$ cat src/rtl/array_feeder_if.sv
// Handshake bundle between the upstream producer, array_feeder and the downstream consumer.
// slave: the feeder's view. master: the environment that produces and consumes words.
interface array_feeder_if;
  logic signed [31:0] src_in;
  logic               src_in_sync;
  logic               src_in_notify;
  logic signed [31:0] m_out;
  logic               m_out_sync;
  logic               m_out_notify;

  modport slave (
    input  src_in,
    input  src_in_sync,
    input  m_out_sync,
    output src_in_notify,
    output m_out,
    output m_out_notify
  );

  modport master (
    output src_in,
    output src_in_sync,
    output m_out_sync,
    input  src_in_notify,
    input  m_out,
    input  m_out_notify
  );
endinterface

$ cat src/rtl/array_feeder.sv
// array_feeder: collects DEPTH signed words from the producer into a small array, then
// replays them in order to the consumer. The two phases alternate and never overlap.
// Optional feature: define ARRAY_FEEDER_SUM_EN to append a wrapped 32-bit checksum word
// after the last array word of each frame.
module array_feeder #(
  parameter int unsigned DEPTH = 4
) (
  input  logic           clk,
  input  logic           rst,
  array_feeder_if.slave  bus_io
);

  localparam int unsigned IdxW = (DEPTH > 1) ? $clog2(DEPTH) : 1;
  localparam logic [IdxW-1:0] LastIdx = IdxW'(DEPTH - 1);

  typedef enum logic {StFill, StDrain} state_e;

  state_e             state_q;
  logic [IdxW-1:0]    wr_idx_q;
  logic [IdxW-1:0]    rd_idx_q;
  logic               src_notify_q;
  logic               m_notify_q;
  logic signed [31:0] m_out_q;
  logic signed [31:0] arr_q [DEPTH];

  logic               in_xfer;
  logic               out_xfer;
  logic [IdxW-1:0]    rd_idx_d;
  logic               rd_last;
  logic               last_word;
  logic signed [31:0] next_word;

  assign in_xfer  = src_notify_q & bus_io.src_in_sync;
  assign out_xfer = m_notify_q & bus_io.m_out_sync;
  assign rd_last  = (rd_idx_q == LastIdx);
  assign rd_idx_d = rd_last ? '0 : rd_idx_q + IdxW'(1);

`ifdef ARRAY_FEEDER_SUM_EN
  logic signed [31:0] sum_q;
  logic               sum_phase_q;

  // Running wrapped sum of the frame; the first word of a frame restarts it.
  always_ff @(posedge clk or posedge rst) begin
    if (rst) begin
      sum_q <= '0;
    end else if (in_xfer) begin
      sum_q <= (wr_idx_q == '0) ? bus_io.src_in : sum_q + bus_io.src_in;
    end
  end

  // The checksum is one extra beat after arr[DEPTH-1]; rd_idx stays in range meanwhile.
  assign last_word = sum_phase_q;
  assign next_word = rd_last ? sum_q : arr_q[rd_idx_d];
`else
  assign last_word = rd_last;
  assign next_word = arr_q[rd_idx_d];
`endif

  // Frame storage; contents are don't-care until written, so no reset.
  always_ff @(posedge clk) begin
    if (in_xfer) begin
      arr_q[wr_idx_q] <= bus_io.src_in;
    end
  end

  // FILL/DRAIN sequencer with all outputs registered.
  always_ff @(posedge clk or posedge rst) begin
    if (rst) begin
      state_q      <= StFill;
      wr_idx_q     <= '0;
      rd_idx_q     <= '0;
      src_notify_q <= 1'b1;
      m_notify_q   <= 1'b0;
      m_out_q      <= '0;
`ifdef ARRAY_FEEDER_SUM_EN
      sum_phase_q  <= 1'b0;
`endif
    end else begin
      unique case (state_q)
        StFill: begin
          if (in_xfer) begin
            if (wr_idx_q == LastIdx) begin
              wr_idx_q     <= '0;
              state_q      <= StDrain;
              src_notify_q <= 1'b0;
              m_notify_q   <= 1'b1;
              // arr[0] was written at least one cycle earlier since DEPTH >= 2.
              m_out_q      <= arr_q[0];
            end else begin
              wr_idx_q <= wr_idx_q + IdxW'(1);
            end
          end
        end
        StDrain: begin
          if (out_xfer) begin
            if (last_word) begin
              rd_idx_q     <= '0;
              state_q      <= StFill;
              m_notify_q   <= 1'b0;
              src_notify_q <= 1'b1;
`ifdef ARRAY_FEEDER_SUM_EN
              sum_phase_q  <= 1'b0;
`endif
            end else begin
              rd_idx_q <= rd_idx_d;
              m_out_q  <= next_word;
`ifdef ARRAY_FEEDER_SUM_EN
              sum_phase_q <= rd_last;
`endif
            end
          end
        end
        default: state_q <= StFill;
      endcase
    end
  end

  assign bus_io.src_in_notify = src_notify_q;
  assign bus_io.m_out_notify  = m_notify_q;
  assign bus_io.m_out         = m_out_q;

endmodule

$ cat src/flat_wrapper.sv
// flat-port wrapper written by rule: the top's interface ports become plain ports
module array_feeder_flat 
#(
  parameter int unsigned DEPTH = 4
)
  (clk, rst, bus_io_src_in, bus_io_src_in_sync, bus_io_m_out_sync, bus_io_src_in_notify, bus_io_m_out, bus_io_m_out_notify);
  array_feeder_if bus_io_i ();
  input  logic clk;
  input  logic rst;
  input wire logic [$bits(bus_io_i.src_in)-1:0] bus_io_src_in;
  input wire logic [$bits(bus_io_i.src_in_sync)-1:0] bus_io_src_in_sync;
  input wire logic [$bits(bus_io_i.m_out_sync)-1:0] bus_io_m_out_sync;
  output wire logic [$bits(bus_io_i.src_in_notify)-1:0] bus_io_src_in_notify;
  output wire logic [$bits(bus_io_i.m_out)-1:0] bus_io_m_out;
  output wire logic [$bits(bus_io_i.m_out_notify)-1:0] bus_io_m_out_notify;
  assign bus_io_i.src_in = bus_io_src_in;
  assign bus_io_i.src_in_sync = bus_io_src_in_sync;
  assign bus_io_i.m_out_sync = bus_io_m_out_sync;
  assign bus_io_src_in_notify = bus_io_i.src_in_notify;
  assign bus_io_m_out = bus_io_i.m_out;
  assign bus_io_m_out_notify = bus_io_i.m_out_notify;
  array_feeder #(.DEPTH(DEPTH)) u_core (.clk(clk), .rst(rst), .bus_io(bus_io_i));
endmodule
$ cat config.mk
export PLATFORM = ihp-sg13g2
export DESIGN_NAME = array_feeder_flat
export DESIGN_NICKNAME = d
export VERILOG_FILES = /design/src/rtl/array_feeder_if.sv /design/src/rtl/array_feeder.sv /design/src/flat_wrapper.sv
export SDC_FILE = /design/constraint.sdc
export NUM_CORES = 1
export LEC_CHECK = 0
export BUFFER_PORTS_ARGS = -buffer_cell sg13g2_buf_2
export CORE_ASPECT_RATIO = 1.2
export CORE_MARGIN = 30
export CORE_UTILIZATION = 25
export CTS_CLUSTER_SIZE = 7
export DETAILED_ROUTE_END_ITERATION = 16
export REMOVE_ABC_BUFFERS = 1
export SYNTH_ARGS = -nofsm -noshare
export SYNTH_HDL_FRONTEND = slang
export SYNTH_SLANG_ARGS = --single-unit
$ cat constraint.sdc
create_clock -name clk -period 1.34 [get_ports clk]
set_input_delay 0.268 -clock clk [delete_from_list [all_inputs] [get_ports clk]]
set_output_delay 0.268 -clock clk [all_outputs]
set_load 0.02 [all_outputs]
==> impl_results.md, run 1 <==
- Status: finished, violations left
- Violated checks: fanout limit
- Synthesized area: approximately 14000 µm²
- CTS buffer count: 49
- Later-pin clock latency in the skew report: approximately 0.37 ns
- Root buffer cell: buf_8
- PostCTS Resize Cnt: 0
- Die W: roughly 270 µm
- Fmax: approximately 840 MHz
- Core Util, Final: around a third
- Die area: about 86000 µm²
- GRT Total Usage: 4.26%
- Fin cells: between 800 and 900
- Critical path fanouts, max: 8
- Critical Path Most Common Cell: a22oi_1
- First-pass GRT wire length: 41100 µm
- Post-Route WL: between 20000 and 30000 µm
- Final Hold Fails: 0
- Hold crit path type: in2reg
- Pre-antenna DRT Iters: 4
- Worst VDD drop: 0.0248 V
- Initial antenna violation count: 0
- RSZ-0062 raised after global routing: no
- Site Rows: 67
- Hold-fix buffers, CTS: 0
- Pwr Density: 712 nW/µm²
- Nets: slightly above 900
- N_taps: 0
- Leading area contributor after synthesis: dfrbpq_1
- Largest net degree at the start of global routing: 17
- Grt total ovfl: 0
- Most common cell after layout, fill and taps aside: dfrbpq_1
- Post-synth cell types: 22
- Finished Cell Area: 17100 µm²
- Slew margin rel.: approximately nine tenths
- Initial Util: between 20% and 30%
- Area delta synth->final: 24.8%
- YS warnings: 1
- Post-synthesis sequential area ratio: between 50% and 60%
- Synth top area share: about three fifths
- CP Cell Sequence: nand3_1, nand2b_1, buf_4, buf_1, a22oi_1, a22oi_1
- Antenna diodes: 0
- DIE HEIGHT: ~320 µm
- DP Area: 15500 µm²
- I/O pin total: 70
- TritonCTS clock tree: built
- RePlAce Congestion: between 0.4 and 0.5
- Slowest-stage cell, CP: dfrbpq_1
- Commonest cells after routing, fill and taps aside: 167 x dfrbpq_1, 160 x mux2_1, 128 x tiehi
- Max-fanout violation count: 1
- Reg-to-reg setup timing slack: between 0.1 and 0.15 ns
- Synth Area per Inst: about 23 µm²
- Final min period: between 1 and 1.5 ns
- Syn Inst Count: 598
- Crit path DAT: between 1 and 1.5 ns
- Core box area: about 54000 µm²
- Vias in the first global route: 5667
- CP max stage delay: between 0.2 and 0.3 ns
- H-tree lvl count: 5
- Crit path kind: reg2reg
- Reg clk slew, reported paths: about 0.03 ns
- Worst Path Required: around 1.6 ns
- Placed instance count: 826
- Maximum clock insertion buffer count: 3
- Lkg Pwr: 2.42 µW
- # setup viols final: 0
- Via density: around 5.8
- # Post-CTS Setup Buffers: 0
- Synth area leaders: dfrbpq_1 60%, mux2_1 21%, a22oi_1 5.1%
- Buf/Inv on CP: 2
- Remaining DRCs: 0
- ANT nets after route: 0
- Fraction of layout cells with a size suffix above 1: between 10% and 20%
- Max-Cap Viols: 0
- Worst Skew: ~0.0085 ns
- Slew Limit Fails: 0
- Seq cells post-synth: 167
- Vias: between 5k and 6k
- CP startpoint kind: flop
- Setup crit end kind: flop
- Slew at the pin with the worst max-slew slack: 0.292 ns
- Hpwl dp: about 21000 µm
- PortBufs: 69
- Clk sinks: about 170
- Iteration-0 DRC Markers: ~250
- Drt wl/cell: just over 30 µm
- Critical path's top delay family: simple AND/OR/NAND/NOR gates
- Tcrit/Tclk final: between 80% and 90%
-- routing by layer --
metal   vias to the layer above  routed length, µm  track usage, %
Metal5                        -                  0               0
Metal1                     2700                  -               -
Metal4                        0                252               0
Metal2                     2341              15100            10.7
Metal3                       57              11900            6.72
-- worst paths after layout --
path,startpoint,endpoint,depth (start not counted)
max in group asynchronous,rst,u_core.wr_idx_q[1]$_DFFE_PP0P_,3
max,u_core.state_q$_DFF_PP0_,u_core.bus_io.m_out[15]$_DFFE_PP0P_,6
max reg2reg,u_core.state_q$_DFF_PP0_,u_core.bus_io.m_out[15]$_DFFE_PP0P_,6
min in group asynchronous,rst,u_core.bus_io.m_out[9]$_DFFE_PP0P_,2
min,bus_io_m_out_sync,u_core.rd_idx_q[1]$_DFFE_PP0P_,3
min reg2reg,u_core.bus_io.m_out[30]$_DFFE_PP0P_,u_core.bus_io.m_out[30]$_DFFE_PP0P_,2
-- cell usage after synthesis --
cell	number
a21oi_1	32
xnor2_1	4
and3_1	2
buf_8	10
nand3_1	1
a22oi_1	64
nand2_1	3
mux2_1	160
dfrbpq_1	167
inv_1	36
and2_1	1
buf_2	21
buf_1	17
nor3_2	2
tiehi	1
nor2b_1	1
buf_4	1
inv_2	1
nand4_1	2
o21ai_1	34
nand2b_1	34
nor2_1	4
-- power breakdown --
part / switching, µW / total (µW) / internal [µW]
registers: 33.7 / 6730 / 6690
clock network: 1660 / 5220 / 3550
logic: 118 / 214 / 96.7
total: 1810 / 12200 / 10300
-- registers in the layout, summed over array words and instances (netlist names) --
name,count
u_core.bus_io.m_out,32
u_core.bus_io.src_in_notify,1
u_core.rd_idx_q,2
u_core.bus_io.m_out_notify,1
u_core.wr_idx_q,2
u_core.state_q,1
u_core.arr_q,128
-- cell families after synthesis --
group,Yosys count,share of synthesized area (%)
multiplexers,160,21.2
AND/OR/NAND/NOR,50,3.41
buffers and inverters,86,5.61
flip-flops,167,59.8
other,1,0.0531
XOR/XNOR,4,0.425
AO/OA/AOI/OAI,130,9.45
-- worst reg2reg max path, stage by stage, from the launching register on --
cell and delay [ns]:
dfrbpq_1 0.25, nand3_1 0.17, nand2b_1 0.15, buf_4 0.13, buf_1 0.17, a22oi_1 0.12, a22oi_1 0.08
-- layout make-up --
type	instances	area (µm²)
inverter	37	203
multi-input combinational	344	4720
fill	3466	36900
clock inverter	7	38.1
tie	128	929
clock buffer	49	1500
sequential	167	8180
timing repair buffer	150	1490
-- through the flow --
| step | hold slack, ns | setup TNS, ns | worst slack, ns | total power [µW] |
|---|---|---|---|---|
| floorplan | 0.299 | -45.19 | -0.853 | 6890 |
| global placement | 0.288 | 0 | 0.0712 | 6980 |
| detailed placement | 0.290 | 0 | 0.0268 | 6990 |
| CTS | 0.0601 | 0 | 0.159 | 12200 |
| global route | 0.0632 | 0 | 0.0420 | 12500 |
| finish | 0.102 | 0 | 0.143 | 12200 |
Power figures use the tool's default switching activity.
==> run 2: changes to the inputs <==
- CORE_ASPECT_RATIO: 1.2 -> not set
- CORE_UTILIZATION: 25 -> 50
- PLACE_DENSITY: not set -> 0.71
==> impl_results.md, run 2 (synthesis gave the netlist of run 1 again) <==
- Max-fanout violation count: 1
- Later-pin clock latency in the skew report: between 0.3 and 0.4 ns
- Final setup margin: 0.106 ns
- Min Hold Slack: about 0.11 ns
- Grt total ovfl: 0
- Setup tns final: 0 ns
- Buf/Inv on CP: 2
- Remaining DRCs: 0
- Pre-antenna DRT Iters: 4
- Site Rows: 43
- CP max stage delay: 0.24 ns
- Drt wl/cell: 29.4 µm
- Status: finished, violations left
- Crit path kind: reg2reg
- Core box area: between 20000 and 30000 µm²
- Worst VDD drop: between 0.008 and 0.009 V
- Critical R2R Launch: u_core.state_q$_DFF_PP0_
- Worst Hold Launch: bus_io_src_in[2]
- RSZ-0062 raised after global routing: no
- TritonCTS clock tree: built
- # fillers: 1262
- Hold crit path type: in2reg
- First-pass GRT wire length: between 30000 and 40000 µm
- Vias: 5189
- Setup crit end kind: flop
- Hold-fix buffers, CTS: 0
- GRT Total Usage: about 6.8%
- Fraction of layout cells with a size suffix above 1: 17.2%
- PostCTS Resize Cnt: 0
- Pwr Density: a little over 700 nW/µm²
- Largest net degree at the start of global routing: 17
- Cell count along the critical path: 6
- PortBufs: a little under 70
- Most common cell after layout, fill and taps aside: dfrbpq_1
- Via density: roughly 5.9
- I/O pin total: 70
- Placed instance count: 820
- Antenna diodes: 0
- Iteration-0 DRC Markers: ~260
- Slew Limit Fails: 0
- Flip-flop and latch area: ~8200 µm²
- Die W: around 230 µm
- CTS buffer count: 49
- Critical path fanouts, max: 7
- Die area: between 50000 and 60000 µm²
- Max reg flops: 128
- Maximum clock insertion buffer count: 3
- Slowest-stage cell, CP: dfrbpq_1
- Clk sinks: between 150 and 200
- CP Cell Sequence: nand3_1, nand2b_1, buf_1, buf_1, a22oi_1, a22oi_1
- Initial antenna violation count: 0
- Lkg Pwr: 0.742 µW
- Reg clk slew, reported paths: 0.03 ns
- Largest Register: u_core.arr_q
- Pre-CTS setup slack: -0.0134 ns
- Post-Route WL: between 20000 and 30000 µm
- Tcrit/Tclk final: roughly 92%
- Critical path origin: u_core.state_q$_DFF_PP0_
- Crit path DAT: roughly 1.5 ns
- H-tree lvl count: 5
- Worst Path Required: about 1.6 ns
- Root buffer cell: buf_8
- # Post-CTS Setup Buffers: 0
- Worst hold stages: 2
- Overall power: around 12000 µW
- Worst Skew: around 0.008 ns
- Hpwl dp: 19000 µm
- # setup viols final: 0
- ANT nets after route: 0
- Area delta synth->final: 24.2%
- N_taps: 0
- DIE HEIGHT: between 200 and 250 µm
- Fin cells: 876
- Initial Util: about half
- Slew at the pin with the worst max-slew slack: 0.316 ns
- Vias in the first global route: 5616
- Critical path's top delay family: buffers and inverters
- RePlAce Congestion: between 0.5 and 0.6
- Multi-input gate area: around 4700 µm²
- CP startpoint kind: flop
- Fmax: just over 800 MHz
- Max-Cap Viols: 0
- Final Hold Fails: 0
- Commonest cells after routing, fill and taps aside: 167 x dfrbpq_1, 160 x mux2_1, 128 x tiehi
- Nets: just over 900
- Reg2reg path depth: 6
- Slew margin rel.: between 80% and 90%
- Violated checks: fanout limit
- Final min period: approximately 1.2 ns
run 2: worst paths after layout:
kind | slack [ns] | end
setup / recovery | 0.11 | u_core.bus_io.m_out[7]$_DFFE_PP0P_
hold / removal | 0.11 | u_core.arr_q[3][2]$_DFFE_PP_
setup reg to reg | 0.11 | u_core.bus_io.m_out[7]$_DFFE_PP0P_
hold reg to reg | 0.30 | u_core.bus_io.m_out[16]$_DFFE_PP0P_
max in group asynchronous | 0.77 | u_core.bus_io.m_out_notify$_DFFE_PP0P_
min in group asynchronous | 0.16 | u_core.bus_io.m_out[13]$_DFFE_PP0P_
run 2: per-stage QoR:
| step | utilization (%) | cell area, µm² |
|---|---|---|
| 3_3_place_gp | 57.6 | 15400 |
| 6_report | 63.3 | 17000 |
| 3_5_place_dp | 57.6 | 15400 |
| 4_1_cts | 63.3 | 17000 |
| 2_1_floorplan | - | 14000 |
| 5_1_grt | 63.3 | 17000 |
run 2: where the power goes:
group	internal, µW	switching (µW)
Clock	3550	1630
Combinational	93.6	117
Sequential	6690	35.3
Total	10300	1780
run 2: worst reg2reg max path: stages, from the launching register on:
cell	delay [ns]
dfrbpq_1	0.24
nand3_1	0.15
nand2b_1	0.13
buf_1	0.17
buf_1	0.19
a22oi_1	0.15
a22oi_1	0.07
run 2: final cells by class:
class                   instances  area share, %
flip-flops and latches        167           48.2
repair buffers                144           8.31
inverters                      37           1.20
tie cells                     128           5.47
clock buffers                  49           8.85
clock inverters                 7          0.224
multi-input cells             344           27.8
run 2: metal layers:
layer | GRT usage [%] | wire length [µm] | vias to the layer above
Metal1 | - | - | 2686
Metal2 | 17.0 | 13700 | 2389
Metal3 | 10.7 | 11300 | 110
Metal4 | 0.0598 | 707 | 4
Metal5 | 0 | 14 | -
==> run 3: changes to the inputs <==
- CORE_UTILIZATION: 50 -> 55
- PLACE_DENSITY: 0.71 -> 0.77
- SLEW_MARGIN: not set -> 10
==> impl_results.md, run 3 (synthesis gave the netlist of run 1 again) <==
- Antenna diodes: 0
- Worst Path Required: 1.58 ns
- RSZ-0062 raised after global routing: no
- Max-Cap Viols: 0
- Worst Skew: just under 0.007 ns
- Later-pin clock latency in the skew report: ~0.37 ns
- Critical path's top delay family: buffers and inverters
- Fraction of layout cells with a size suffix above 1: 16.7%
- Root buffer cell: buf_8
- Post-Route WL: ~26000 µm
- Initial Util: a little under three fifths
- Worst VDD drop: 0.00869 V
- Slew Limit Fails: 0
- TritonCTS clock tree: built
- Remaining DRCs: 0
- Site Rows: 41
- Tcrit/Tclk final: 92.6%
- Commonest cells after routing, fill and taps aside: 167 x dfrbpq_1, 160 x mux2_1, 128 x tiehi
- Crit path DAT: around 1.5 ns
- N_taps: 0
- CTS buffer count: around 50
- # fillers: approximately 1.1k
- Drt wl/cell: between 20 and 30 µm
- Iteration-0 DRC Markers: 243
- Largest net degree at the start of global routing: 17
- I/O pin total: 70
- Setup crit end kind: flop
- Die W: approximately 220 µm
- Final Hold Fails: 0
- Clk sinks: 167
- Final setup margin: between 0.09 and 0.1 ns
- Fmax: around 810 MHz
- Violated checks: fanout limit
- Nets: ~910
- CP Cell Sequence: nand2_1, nand2b_1, buf_1, buf_1, a22oi_1, a22oi_1
- CP startpoint kind: flop
- Area delta synth->final: 23.7%
- GRT Total Usage: 7.20%
- Hold crit path type: in2reg
- # setup viols final: 0
- Reg clk slew, reported paths: ~0.030 ns
- Max reg flops: about 130
- Max-fanout violation count: 1
- Vias: ~5.2k
- Pre-CTS setup slack: around 0.014 ns
- Most common cell after layout, fill and taps aside: dfrbpq_1
- Core Util, Final: between 60% and 70%
- Slew margin rel.: roughly 88%
- Final min period: around 1.2 ns
- Buf/Inv on CP: 2
- RePlAce Congestion: ~0.51
- Die area: around 47000 µm²
- PortBufs: roughly 70
- Slew at the pin with the worst max-slew slack: approximately 0.29 ns
- Hold-fix buffers, CTS: 0
- Lkg Pwr: between 0.5 and 0.6 µW
- Largest Register: u_core.arr_q
- Initial antenna violation count: 0
- First-pass GRT wire length: 39400 µm
- Grt total ovfl: 0
- Hpwl dp: between 15000 and 20000 µm
- Via density: around 6.0
- CP max stage delay: about 0.3 ns
- DIE HEIGHT: ~220 µm
- Status: finished, violations left
- Crit path kind: reg2reg
- Critical path fanouts, max: 8
- Overall power: 12100 µW
- Slowest-stage cell, CP: dfrbpq_1
- Min Hold Slack: roughly 0.11 ns
- Pwr Density: between 700 and 800 nW/µm²
- Maximum clock insertion buffer count: 3
- Vias in the first global route: 5555
- Pre-antenna DRT Iters: 4
- ANT nets after route: 0
- Core box area: approximately 24000 µm²
- H-tree lvl count: 5
[run 3: path summary, 6_finish.rpt]
kind	from	end	slack [ns]	cells past startpoint
max in group asynchronous	rst	u_core.bus_io.m_out[30]$_DFFE_PP0P_	0.75	3
worst max register to register	u_core.rd_idx_q[0]$_DFFE_PP0P_	u_core.bus_io.m_out[22]$_DFFE_PP0P_	0.1	6
worst min register to register	u_core.bus_io.m_out[18]$_DFFE_PP0P_	u_core.bus_io.m_out[18]$_DFFE_PP0P_	0.30	2
worst min-delay path	bus_io_src_in[1]	u_core.arr_q[1][1]$_DFFE_PP_	0.11	2
min in group asynchronous	rst	u_core.bus_io.m_out[14]$_DFFE_PP0P_	0.23	2
worst max-delay path	u_core.rd_idx_q[0]$_DFFE_PP0P_	u_core.bus_io.m_out[22]$_DFFE_PP0P_	0.1	6
[run 3: per-layer routing]
| layer | up-vias | GRT usage [%] | wire length (µm) |
|---|---|---|---|
| Metal4 | 2 | 0 | 570 |
| Metal5 | - | 0 | 3 |
| Metal2 | 2399 | 18.0 | 13900 |
| Metal1 | 2682 | - | - |
| Metal3 | 124 | 11.5 | 11300 |
[run 3: final cells by class]
class | count | area, µm² | share of cell area [%]
Clock buffer | 49 | 1500 | 8.89
Clock inverter | 7 | 38.1 | 0.225
Inverter | 37 | 203 | 1.20
Multi-Input combinational cell | 344 | 4720 | 27.9
Sequential cell | 167 | 8180 | 48.4
Tie cell | 128 | 929 | 5.49
Timing Repair Buffer | 142 | 1340 | 7.92
[run 3: timing repair]
action,4_1_cts,5_1_grt
setup buffers,0,1
resized for setup,0,1
endpoints found under the setup margin,0,1
[run 3: power by group]
group,internal [µW],total [µW],switching (µW)
combinational,95.6,215,119
clock,3560,5200,1650
sequential,6690,6730,34.7
total,10300,12100,1800
[run 3: per-stage QoR]
stage | TNS [ns] | cells | cell area, µm²
6_report | 0 | 874 | 16900
5_1_grt | 0 | 874 | 16900
4_1_cts | 0 | 873 | 16900
3_5_place_dp | 0 | 817 | 15400
3_3_place_gp | 0 | 817 | 15400
2_1_floorplan | -45.19 | 676 | 14000
